$ cat config.mk
export PLATFORM = asap7
export DESIGN_NAME = spy_readout_sequencer
export DESIGN_NICKNAME = d
export VERILOG_FILES = /design/src/rtl/spy_readout_sequencer.sv
export SDC_FILE = /design/constraint.sdc
export NUM_CORES = 1
export LEC_CHECK = 0
export BUFFER_PORTS_ARGS = -buffer_cell BUFx2_ASAP7_75t_R
export CORE_MARGIN = 3
export CORE_UTILIZATION = 62
export CORNER = BC
export DETAILED_ROUTE_END_ITERATION = 10
export GPL_ROUTABILITY_DRIVEN = 0
export GPL_TIMING_DRIVEN = 0
export PLACE_DENSITY = 0.88
export SYNTH_ARGS = -nofsm -noshare
export SYNTH_HDL_FRONTEND = slang
export SYNTH_SLANG_ARGS = --single-unit
export TNS_END_PERCENT = 10
$ cat constraint.sdc
# times in ps, capacitances in fF
create_clock -name clock -period 860 [get_ports clock]
set_clock_uncertainty 20 [all_clocks]
set_input_delay 258 -clock clock [delete_from_list [all_inputs] [get_ports clock]]
set_output_delay 258 -clock clock [all_outputs]
set_load 1 [all_outputs]
$ cat src/rtl/spy_readout_sequencer.sv
// spy_readout_sequencer
//   Snapshot-and-drain controller for one spy buffer channel. A trigger
//   freezes the spy memory, waits FREEZE_SETTLE cycles for in-flight writes
//   to land, then latches the window (oldest word .. newest word). The
//   window is read out through the one-cycle-latency read port into a
//   2-entry fall-through FIFO and streamed downstream over valid/ready.
//   Freeze is released when the readout completes or is aborted.
//
// Optional feature macro: SPY_READOUT_HEADER_EN
//   When defined, a header word {1, 8'hF0, zeros, word_count} precedes
//   the data words of every readout.
//
// Ports
//   clock, reset       single clock, synchronous active-high reset
//   trigger, abort     start a readout (IDLE only) / cancel one (any state)
//   mem_wptr           spy memory next-write address
//   mem_looped         spy memory has wrapped at least once
//   freeze             freeze request to the spy buffer controller
//   read_addr          spy memory read address
//   read_enable        read strobe, read_data valid exactly one cycle later
//   read_data          spy memory read data
//   out_data           streamed word (MSB = metadata flag)
//   out_valid          out_data valid
//   out_ready          downstream accept
//   out_last           final word of the readout
//   word_count         words latched for the current readout
//   busy               high in any state except IDLE
//   done               one-cycle pulse on normal completion
module spy_readout_sequencer #(
   parameter int DATAWIDTH     = 64,
   parameter int MEMWIDTH      = 6,
   parameter int FREEZE_SETTLE = 2
) (
   input  logic                  clock,
   input  logic                  reset,
   input  logic                  trigger,
   input  logic                  abort,
   input  logic [MEMWIDTH-1:0]   mem_wptr,
   input  logic                  mem_looped,
   output logic                  freeze,
   output logic [MEMWIDTH-1:0]   read_addr,
   output logic                  read_enable,
   input  logic [DATAWIDTH:0]    read_data,
   output logic [DATAWIDTH:0]    out_data,
   output logic                  out_valid,
   input  logic                  out_ready,
   output logic                  out_last,
   output logic [MEMWIDTH:0]     word_count,
   output logic                  busy,
   output logic                  done
);

   localparam int CW = MEMWIDTH + 1;
   localparam int SW = (FREEZE_SETTLE > 1) ? $clog2(FREEZE_SETTLE) : 1;
   localparam logic [CW-1:0] FULL_COUNT  = {1'b1, {MEMWIDTH{1'b0}}};
   localparam logic [CW-1:0] ONE_C       = {{MEMWIDTH{1'b0}}, 1'b1};
   localparam logic [SW-1:0] SETTLE_LAST = SW'(FREEZE_SETTLE - 1);

   typedef enum logic [2:0] {
      S_IDLE   = 3'd0,
      S_SETTLE = 3'd1,
      S_READ   = 3'd2,
      S_DRAIN  = 3'd3,
      S_DONE   = 3'd4
   } state_t;

   state_t                state_q, state_d;
   logic [SW-1:0]         settle_cnt_q, settle_cnt_d;
   logic [MEMWIDTH-1:0]   start_q, start_d;
   logic [CW-1:0]         count_q, count_d;
   logic [CW-1:0]         issued_q, issued_d;
   logic [CW-1:0]         word_count_q, word_count_d;
   logic                  inflight_q, inflight_d;
   logic                  inflight_last_q, inflight_last_d;
   logic [DATAWIDTH:0]    fifo_data_q [2];
   logic [DATAWIDTH:0]    fifo_data_d [2];
   logic                  fifo_last_q [2];
   logic                  fifo_last_d [2];
   logic                  fifo_rd_q, fifo_rd_d;
   logic                  fifo_wr_q, fifo_wr_d;
   logic [1:0]            fifo_occ_q, fifo_occ_d;

   logic                  settle_exit_s;
   logic [MEMWIDTH-1:0]   lat_start_s;
   logic [CW-1:0]         lat_count_s;
   logic                  read_ok_s;
   logic                  last_read_s;
   logic                  fifo_empty_s;
   logic                  head_valid_s;
   logic [DATAWIDTH:0]    head_data_s;
   logic                  head_last_s;
   logic                  pop_s;
   logic                  data_push_s;
   logic                  hdr_push_s;
   logic                  push_s;
   logic [DATAWIDTH:0]    push_data_s;
   logic                  push_last_s;
   logic [DATAWIDTH:0]    hdr_word_s;

   // Window latch values, read-issue qualification and FIFO head selection.
   always_comb begin
      settle_exit_s = (state_q == S_SETTLE) && (settle_cnt_q == SETTLE_LAST);
      if (mem_looped) begin
         lat_start_s = mem_wptr;
         lat_count_s = FULL_COUNT;
      end else begin
         lat_start_s = {MEMWIDTH{1'b0}};
         lat_count_s = {1'b0, mem_wptr};
      end
      // At most two words may be stored or on their way back from memory.
      read_ok_s   = (state_q == S_READ) && !abort && (issued_q != count_q) &&
                    ((fifo_occ_q + {1'b0, inflight_q}) < 2'd2);
      last_read_s = read_ok_s && ((issued_q + ONE_C) == count_q);
      fifo_empty_s = (fifo_occ_q == 2'd0);
      // Fall-through: returning read data is presented the cycle it arrives.
      if (!fifo_empty_s) begin
         head_data_s = fifo_data_q[fifo_rd_q];
         head_last_s = fifo_last_q[fifo_rd_q];
      end else begin
         head_data_s = read_data;
         head_last_s = inflight_last_q;
      end
      head_valid_s = !fifo_empty_s || inflight_q;
      pop_s        = head_valid_s && out_ready && !fifo_empty_s;
      // Store returning data unless it leaves straight through the bypass.
      data_push_s  = inflight_q && !(fifo_empty_s && out_ready);
   end

`ifdef SPY_READOUT_HEADER_EN
   // Header word built from the count being latched this cycle.
   always_comb begin
      hdr_word_s                   = {(DATAWIDTH+1){1'b0}};
      hdr_word_s[DATAWIDTH]        = 1'b1;
      hdr_word_s[DATAWIDTH-1 -: 8] = 8'hF0;
      hdr_word_s[MEMWIDTH:0]       = lat_count_s;
      hdr_push_s                   = settle_exit_s;
   end
`else
   // No header in this build.
   always_comb begin
      hdr_word_s = {(DATAWIDTH+1){1'b0}};
      hdr_push_s = 1'b0;
   end
`endif

   // FIFO write port: header on window latch, otherwise returning read data.
   always_comb begin
      push_s = data_push_s || hdr_push_s;
      if (hdr_push_s) begin
         push_data_s = hdr_word_s;
         push_last_s = (lat_count_s == {CW{1'b0}});
      end else begin
         push_data_s = read_data;
         push_last_s = inflight_last_q;
      end
   end

   // Next-state logic of the readout FSM; abort overrides every transition.
   always_comb begin
      state_d = state_q;
      case (state_q)
         S_IDLE: begin
            if (trigger) state_d = S_SETTLE;
            else         state_d = S_IDLE;
         end
         S_SETTLE: begin
            if (settle_exit_s) begin
               if (lat_count_s == {CW{1'b0}}) state_d = S_DONE;
               else                           state_d = S_READ;
            end else begin
               state_d = S_SETTLE;
            end
         end
         S_READ: begin
            if (last_read_s) state_d = S_DRAIN;
            else             state_d = S_READ;
         end
         S_DRAIN: begin
            if (fifo_empty_s && !inflight_q) state_d = S_DONE;
            else                             state_d = S_DRAIN;
         end
         S_DONE: begin
            // Waits only when a header-only readout is still queued.
            if (fifo_empty_s) state_d = S_IDLE;
            else              state_d = S_DONE;
         end
         default: state_d = S_IDLE;
      endcase
      if (abort) state_d = S_IDLE;
      else       state_d = state_d;
   end

   // Settle timer, window registers, read counter and in-flight tracking.
   always_comb begin
      if (state_q == S_SETTLE) settle_cnt_d = settle_cnt_q + SW'(1);
      else                     settle_cnt_d = {SW{1'b0}};
      if (settle_exit_s) begin
         start_d      = lat_start_s;
         count_d      = lat_count_s;
         word_count_d = lat_count_s;
         issued_d     = {CW{1'b0}};
      end else begin
         start_d      = start_q;
         count_d      = count_q;
         word_count_d = word_count_q;
         if (read_ok_s) issued_d = issued_q + ONE_C;
         else           issued_d = issued_q;
      end
      // read_ok_s is already low on abort, so late data is never captured.
      inflight_d      = read_ok_s;
      inflight_last_d = last_read_s;
   end

   // FIFO pointers, occupancy and storage; abort flushes it.
   always_comb begin
      fifo_data_d = fifo_data_q;
      fifo_last_d = fifo_last_q;
      fifo_rd_d   = fifo_rd_q;
      fifo_wr_d   = fifo_wr_q;
      fifo_occ_d  = fifo_occ_q;
      if (abort) begin
         fifo_rd_d  = 1'b0;
         fifo_wr_d  = 1'b0;
         fifo_occ_d = 2'd0;
      end else begin
         if (push_s) begin
            fifo_data_d[fifo_wr_q] = push_data_s;
            fifo_last_d[fifo_wr_q] = push_last_s;
            fifo_wr_d              = ~fifo_wr_q;
         end else begin
            fifo_wr_d = fifo_wr_q;
         end
         if (pop_s) fifo_rd_d = ~fifo_rd_q;
         else       fifo_rd_d = fifo_rd_q;
         case ({push_s, pop_s})
            2'b10:   fifo_occ_d = fifo_occ_q + 2'd1;
            2'b01:   fifo_occ_d = fifo_occ_q - 2'd1;
            default: fifo_occ_d = fifo_occ_q;
         endcase
      end
   end

   // State and datapath registers.
   always_ff @(posedge clock) begin
      if (reset) begin
         state_q         <= S_IDLE;
         settle_cnt_q    <= {SW{1'b0}};
         start_q         <= {MEMWIDTH{1'b0}};
         count_q         <= {CW{1'b0}};
         issued_q        <= {CW{1'b0}};
         word_count_q    <= {CW{1'b0}};
         inflight_q      <= 1'b0;
         inflight_last_q <= 1'b0;
         fifo_data_q[0]  <= {(DATAWIDTH+1){1'b0}};
         fifo_data_q[1]  <= {(DATAWIDTH+1){1'b0}};
         fifo_last_q[0]  <= 1'b0;
         fifo_last_q[1]  <= 1'b0;
         fifo_rd_q       <= 1'b0;
         fifo_wr_q       <= 1'b0;
         fifo_occ_q      <= 2'd0;
      end else begin
         state_q         <= state_d;
         settle_cnt_q    <= settle_cnt_d;
         start_q         <= start_d;
         count_q         <= count_d;
         issued_q        <= issued_d;
         word_count_q    <= word_count_d;
         inflight_q      <= inflight_d;
         inflight_last_q <= inflight_last_d;
         fifo_data_q     <= fifo_data_d;
         fifo_last_q     <= fifo_last_d;
         fifo_rd_q       <= fifo_rd_d;
         fifo_wr_q       <= fifo_wr_d;
         fifo_occ_q      <= fifo_occ_d;
      end
   end

   // Output decode from state and FIFO head.
   always_comb begin
      freeze      = (state_q == S_SETTLE) || (state_q == S_READ) || (state_q == S_DRAIN);
      busy        = (state_q != S_IDLE);
      done        = (state_q == S_DONE) && fifo_empty_s && !abort;
      read_enable = read_ok_s;
      if (state_q == S_READ) read_addr = start_q + issued_q[MEMWIDTH-1:0];
      else                   read_addr = {MEMWIDTH{1'b0}};
      out_valid   = head_valid_s;
      if (head_valid_s) begin
         out_data = head_data_s;
         out_last = head_last_s;
      end else begin
         out_data = {(DATAWIDTH+1){1'b0}};
         out_last = 1'b0;
      end
      word_count  = word_count_q;
   end

endmodule

# == Word level (Yosys, flattened, before mapping) ==
# Cells that the tools add are included.
# totals
regBits,162
wordCells,94
in_bits,77
out_inout_bits,84
# op_classes
magnitude_cmp,4
reduce_logical,29
bitwise_logic,6
n_addsub,6
mux,27
eq_ne,8
# op_table
op,n
65-bit 2-to-1 mux,6
130-bit bitwise mux,1
65-bit demux with 1-bit select,1
3-bit one-hot mux with 5 select lines,1
1-bit logical AND,13
3-bit 2-to-1 mux,4
6-bit 2-to-1 mux,2
1-bit 2-to-1 mux,8
"7-bit by 1-bit adder with 7-bit output, second input constant",1
7-bit == test,1
7-bit zero test,1
7-bit 2-to-1 mux,1
7-bit inequality test,1
6-bit adder,1
"3-bit by 2-bit == test with 1-bit output, second input constant",2
2-bit OR reduction,3
"2-bit >= comparator, second input constant",2
1-bit zero test,4
1-bit NOT,4
1-bit NOT with 2-bit output,2
2-bit one-hot mux with 2 select lines,1
"3-bit by 1-bit == test with 1-bit output, second input constant",1
"3-bit == test, second input constant",1
3-bit zero test,1
15 further kinds,17

# == Longest topological paths before layout ==
# Gate-level depths: netlist (run 1).
# depth
depth_word,7
mapped_depth,11
ltp_nobuf,10

# == Least setup slack after synthesis (run 1) ==
# No wires, ideal clock.
# synth_timing
path_kind,input to output
from,input abort
to,output read_enable
arrival_time_ps,317.2
path_slack_ps,264.8
cell_stages,4
cell_sequence,INVx1 OA211x2 BUFx6f BUFx12f
# synth_via
elab_chain_len,4
# synth_lines
element,line_no,rtl
"start, declared",37,"input logic abort,"
1-bit zero test,111,read_ok_s = (state_q == S_READ) && !abort && (issued_q != count_q) &&
1-bit logical AND (3 in a row),111,
"end, declared",42,"output logic read_enable,"
# Every way passes these cells.

# == Worst setup path in the final report (run 1) ==
# Same ends and word-level chain as after synthesis.

==> results.md, run 1 <==
* Post-Syn Area at 126 um2
* Worst slew pin tran at 47.6 ps
* Hpwl dp at 2.45 mm
* First-pass GRT wire length at 4.96 mm
* Simple-Gate Fraction of Synth Area at 19.5%
* Setup TNS at 0 ps
* CTS tree: built
* Skew-Pair Late Insertion Delay at 63 ps
* CP startpoint: abort
* CP max stage delay at 28 ps
* Crit start category: input port
* Number of global-route vias before repair at 9,369
* Critical-path cell list: BUFx2 -> INVx1 -> OA211x2 -> BUFx6f -> BUFx12f -> BUFx2
* Post-Synthesis Cells at 1,037
* Share of layout cells above drive strength 1 at 38.8%
* Post-synthesis compound-gate area fraction at 29.9%
* Routed vias at 10,334
* Max Cap Violations at 0
* Post-route cell area at 147 um2
* Req. time, crit path at 582 ps
* Setup Crit Path Kind: input port to primary output
* NumNets Final at 1,296
* Routed Antenna Nets at 0
* Post-synth cell types at 37
* Routed vias/inst at 7.76
* Worst Hold Launch: settle_cnt_q
* Top delay family on crit path: buffers and inverters
* Count of final setup violators at 0
* Post-Syn Area per Cell at 0.122 um2
* Syn_nets at 1,117
* Placed Cells at 1,299
* Fin. max-slew vios at 0
* Fin. Hold Viols at 0
* Clock sinks at 162
* Primary FF master, synth: DFFHQNx1
* Synth warn at 1
* Diode count at 0
* #FFs+latches synth at 162
* Most frequent cells in the layout: 239 x BUFx2, 207 x AO21x1, 162 x DFFHQNx1
* Slowest CP cell: OA211x2
* Power density over cell area at 4120 nW/um2
* Pwr Total at 0.606 mW
* WP buf/inv at 5
* First-pass DRT Iterations at 4
* Final WL at 3.29 mm
* GRT overflow at 0
* XOR/XNOR share of the synthesized area at 2.42%
* WL per Instance at 2.47 um
* GRT Overall Usage at 9.35%
* CTS HTree Levels at 4
* Post-synthesis adder-cell area fraction at 0.693%
* Max IR drop VDD at 2.35 mV
* Clock Root Buffer: BUFx4
* Minimum clock period at 643 ps
* IO Pins at 161
* Outcome: finished clean
* Tcrit/Tclk final at 74.7%
* Area Overhead vs Synth at 16.6%
* Critical Path End Type: primary output
* Final cell count without fillers at 1,331
* I/O Buffers at 160
* Die Span Y at 20.3 um
* Worst hold path type: flop to flop
* Max Freq at 1.56 GHz
* Starting Density at 64.5%
* Pleak at 109 nW
* Most common cell after layout, fill and taps aside: BUFx2
* CTS buffer count at 17
* Clock slew at reported path FFs at 12 ps
* CP most frequent cell: BUFx2
* Slew headroom at 85.1%
* DRT iter0 DRCs at 248
* Fillers at 1,053
* Largest net degree at the start of global routing at 17
* Hold_buf cts at 0
* Core ar. at 196 um2
* Main combinational cell family by area after synthesis: compound AO/OA/AOI/OAI gates
* CTS Buffer Depth at 2
* Reg2reg start: state_q[1]
* Post-CTS resize count at 0
* Row cnt at 51
* Crit-path max FO at 10
* DRC Markers at 0
* Placement Cell Area at 141 um2
* Post-CTS Setup Repair Bufs at 0
* RSZ-0062 raised after global routing: false
* Async set-reset flop share out of synthesis at 0%
* Die area at 411 um2
* Sequential share of the synthesized area at 37.4%
* DIE WIDTH at 20.3 um
* CP Data Arrival Time at 365 ps
-- through the flow --
stage,util [%],hold slack (ps),worst slack (ps)
3_3_place_gp,72.0,23.4,220
3_5_place_dp,72.0,23.0,220
6_report,75.2,24.3,217
2_1_floorplan,-,21.7,265
4_1_cts,75.2,24.3,220
5_1_grt,75.2,26.3,214
-- layer usage --
metal  GRT usage, %  wire (um)  part of all wire (%)
M5             3.24        170                   5.2
M3             18.4       1550                    47
M7                0          0                     0
M6                0          0                     0
M4             4.10        469                    14
M2             19.7       1100                    33
-- final cells by class --
| type | instances | area [um2] | share of cell area, % |
|---|---|---|---|
| multi-input combinational | 671 | 66.2 | 45.0 |
| sequential | 162 | 47.2 | 32.1 |
| timing repair buffer | 160 | 11.7 | 7.93 |
| buffer | 98 | 8.03 | 5.46 |
| clock buffer | 23 | 5.15 | 3.50 |
| inverter | 106 | 4.64 | 3.15 |
| tap | 102 | 2.97 | 2.02 |
| clock inverter | 9 | 1.14 | 0.773 |
-- logic make-up (layout without fill, tap and decap cells) --
| group | after synthesis | count (layout) |
|---|---|---|
| compound gates | 374 | 374 |
| xor+xnor | 19 | 19 |
| fa+ha+maj | 5 | 5 |
| buf+inv | 204 | 396 |
| flops | 162 | 162 |
| simple gates | 273 | 273 |
-- path summary, 6_finish.rpt --
| path | end | cells after the start | slack [ps] |
|---|---|---|---|
| setup reg to reg | issued_q[5] | 7 | 619 |
| setup / recovery | read_enable | 6 | 217 |
| hold reg to reg | settle_cnt_q | 1 | 24 |
| hold / removal | settle_cnt_q | 1 | 24 |
-- Yosys cell counts, types with 10 or more instances --
cell type	n	area, um2
AND2x2	14	1.22
NOR2x1	72	6.30
BUFx2	79	5.76
NAND2x1	78	6.82
AO21x1	207	18.1
INVx1	106	4.64
OA211x2	141	16.4
DFFHQNx1	162	47.2
XNOR2x2	13	2.08
BUFx3	10	0.875
AO32x1	14	1.63
AND3x1	82	7.17
-- registers in the layout, indices dropped and copies added, names as in the netlist --
name and flops:
fifo_data_q 130, fifo_last_q 2, fifo_occ_q 2, fifo_rd_q 1
fifo_wr_q 1, inflight_last_q 1, inflight_q 1, issued_q 7
settle_cnt_q 1, start_q 6, state_q 3, word_count 7
-- where the power goes --
group	total [mW]	internal (mW)	switching (mW)
Sequential	0.284	0.284	0.000297
Clock	0.301	0.177	0.123
Combinational	0.0206	0.00877	0.0118
Power figures use the tool's default switching activity.
==> run 2: changes to the inputs <==
CORE_UTILIZATION = 52   (was 62)
PLACE_DENSITY = 0.79   (was 0.88)
clock period = 580 ps   (was 860 ps; I/O delays follow)
==> run 2 against run 1 <==
  * Sequential power is 49% higher
  * Via count fell by 0.59%
  * Final cell count up 0.68%
  * Worst hold slack got worse by 0.10 ps
  * Setup slack got worse by 160 ps
  * First-iteration DRC count rose by 2.4%
  * Global-route usage shrank 0.88 points
  * Register-to-register slack worse by 280 ps
  * Final area is essentially flat
  * Sequential cell count unchanged
  * Critical endpoint is now read_addr[5]
  * Largest cell class unchanged
  * Largest power group unchanged
==> results.md, run 2 (same netlist as run 1, synthesis figures left out) <==
* Outcome: finished clean
* Crit-path max FO at 10
* Worst slew pin tran at 48.7 ps
* CTS buffer count at 17
* Worst hold path type: flop to flop
* Worst Hold Launch: settle_cnt_q
* Hpwl dp at 2.53 mm
* Post-Place Worst Slack at 110 ps
* Hold_buf cts at 0
* Pleak at 109 nW
* CP Data Arrival Time at 326 ps
* Power density over cell area at 5990 nW/um2
* Reg-to-reg slack, setup at 342 ps
* Diode count at 0
* Die area at 465 um2
* Minimum clock period at 520 ps
* Starting Density at 53.8%
* Max reg flops at 130
* IO Pins at 161
* CTS HTree Levels at 4
* Core ar. at 234 um2
* Area Overhead vs Synth at 16.6%
* NumNets Final at 1,296
* First-pass GRT wire length at 5.05 mm
* Routed Antenna Nets at 0
* Fin. Hold Viols at 0
* Hold_ws at 24.2 ps
* Most common cell after layout, fill and taps aside: BUFx2
* Fin. max-slew vios at 0
* Pwr Total at 0.880 mW
* Slowest CP cell: DFFHQNx1
* Max Cap Violations at 0
* CP max stage delay at 42 ps
* RSZ-0062 raised after global routing: false
* Count of final setup violators at 0
* Post-CTS Setup Repair Bufs at 0
* Crit start category: flop
* Worst reg2reg path endpoint: issued_q[5]
* Final WL at 3.36 mm
* Reg2reg start: state_q[1]
* Die Span Y at 21.6 um
* Req. time, crit path at 386 ps
* Clock sinks at 162
* Critical-path cell list: BUFx6f -> OR2x2 -> FAx1 -> INVx1 -> MAJx2 -> MAJx2 -> INVx1 -> FAx1 -> XNOR2x2 -> XNOR2x2 -> AND2x2 -> BUFx2
* Placement Cell Area at 141 um2
* Most frequent cells in the layout: 240 x BUFx2, 207 x AO21x1, 162 x DFFHQNx1
* Post-route cell area at 147 um2
* Routed vias/inst at 7.67
* Worst hold stages at 1
* R2R cell count at 7
* WL per Instance at 2.51 um
* DIE WIDTH at 21.6 um
* Number of global-route vias before repair at 9,212
* GRT Overall Usage at 8.47%
* Slew headroom at 84.8%
* Final cell count without fillers at 1,340
* Largest Register: fifo_data_q
* Setup TNS at 0 ps
* DRT iter0 DRCs at 254
* Top delay family on crit path: adder cells
* DRC Markers at 0
* I/O Buffers at 160
* Utilization after layout at 62.8%
* Placed Cells at 1,309
* Post-CTS resize count at 0
* GRT overflow at 0
* CTS tree: built
* Max IR drop VDD at 2.53 mV
* Max Freq at 1.92 GHz
* WP buf/inv at 4
* Skew-Pair Late Insertion Delay at 64 ps
* Share of layout cells above drive strength 1 at 38.8%
* Fillers at 1,336
* WHS Endpoint: settle_cnt_q
* Routed vias at 10,273
* Clock slew at reported path FFs at 14 ps
* Critical Path End Type: primary output
* Clock Root Buffer: BUFx4
* PnR worst setup slack at 59.9 ps
* CTS Buffer Depth at 2
* First-pass DRT Iterations at 5
* Setup Crit Path Kind: flop to primary output
* Largest net degree at the start of global routing at 17
* Tcrit/Tclk final at 89.7%
* Row cnt at 56
[run 2: cell count changes in the layout (fill, tap and decap cells not counted)]
cell / change
BUFx4f: +1
BUFx12: -1
INVx6: -2
INVx3: +1
BUFx2: +1
INVx5: -1
[run 2: worst max path at each step]
stage | end | depth (start not counted) | start
after global placement | read_enable | 6 | abort
after floorplan | read_addr[5] | 11 | issued_q[0]
final | read_addr[5] | 12 | issued_q[0]
after detailed placement | read_enable | 6 | abort
after global routing | read_addr[5] | 12 | issued_q[0]
after CTS | read_addr[5] | 12 | issued_q[0]
[run 2: area by class of cell]
cell class	count	area, um2	area share [%]
Clock buffer	24	5.10	3.47
Sequential cell	162	47.2	32.1
Clock inverter	7	0.875	0.595
Tap cell	112	3.27	2.22
Inverter	106	4.64	3.15
Timing Repair Buffer	160	11.7	7.93
Buffer	98	8.03	5.46
Multi-Input combinational cell	671	66.2	45.0
[run 2: layer usage]
metal / routed length [um] / vias up / track usage (%) / part of all wire [%]
M1: - / 3944 / - / -
M2: 1220 / 5495 / 18.8 / 36
M3: 1510 / 709 / 15.8 / 45
M4: 457 / 121 / 3.91 / 14
M5: 171 / 2 / 2.93 / 5.1
M6: 0 / 2 / 0 / 0
M7: 0 / - / 0 / 0
[run 2: power breakdown]
part           switching, mW  internal, mW
clock                  0.174         0.254
combinational         0.0175        0.0130
sequential          0.000455         0.421
total                  0.192         0.689
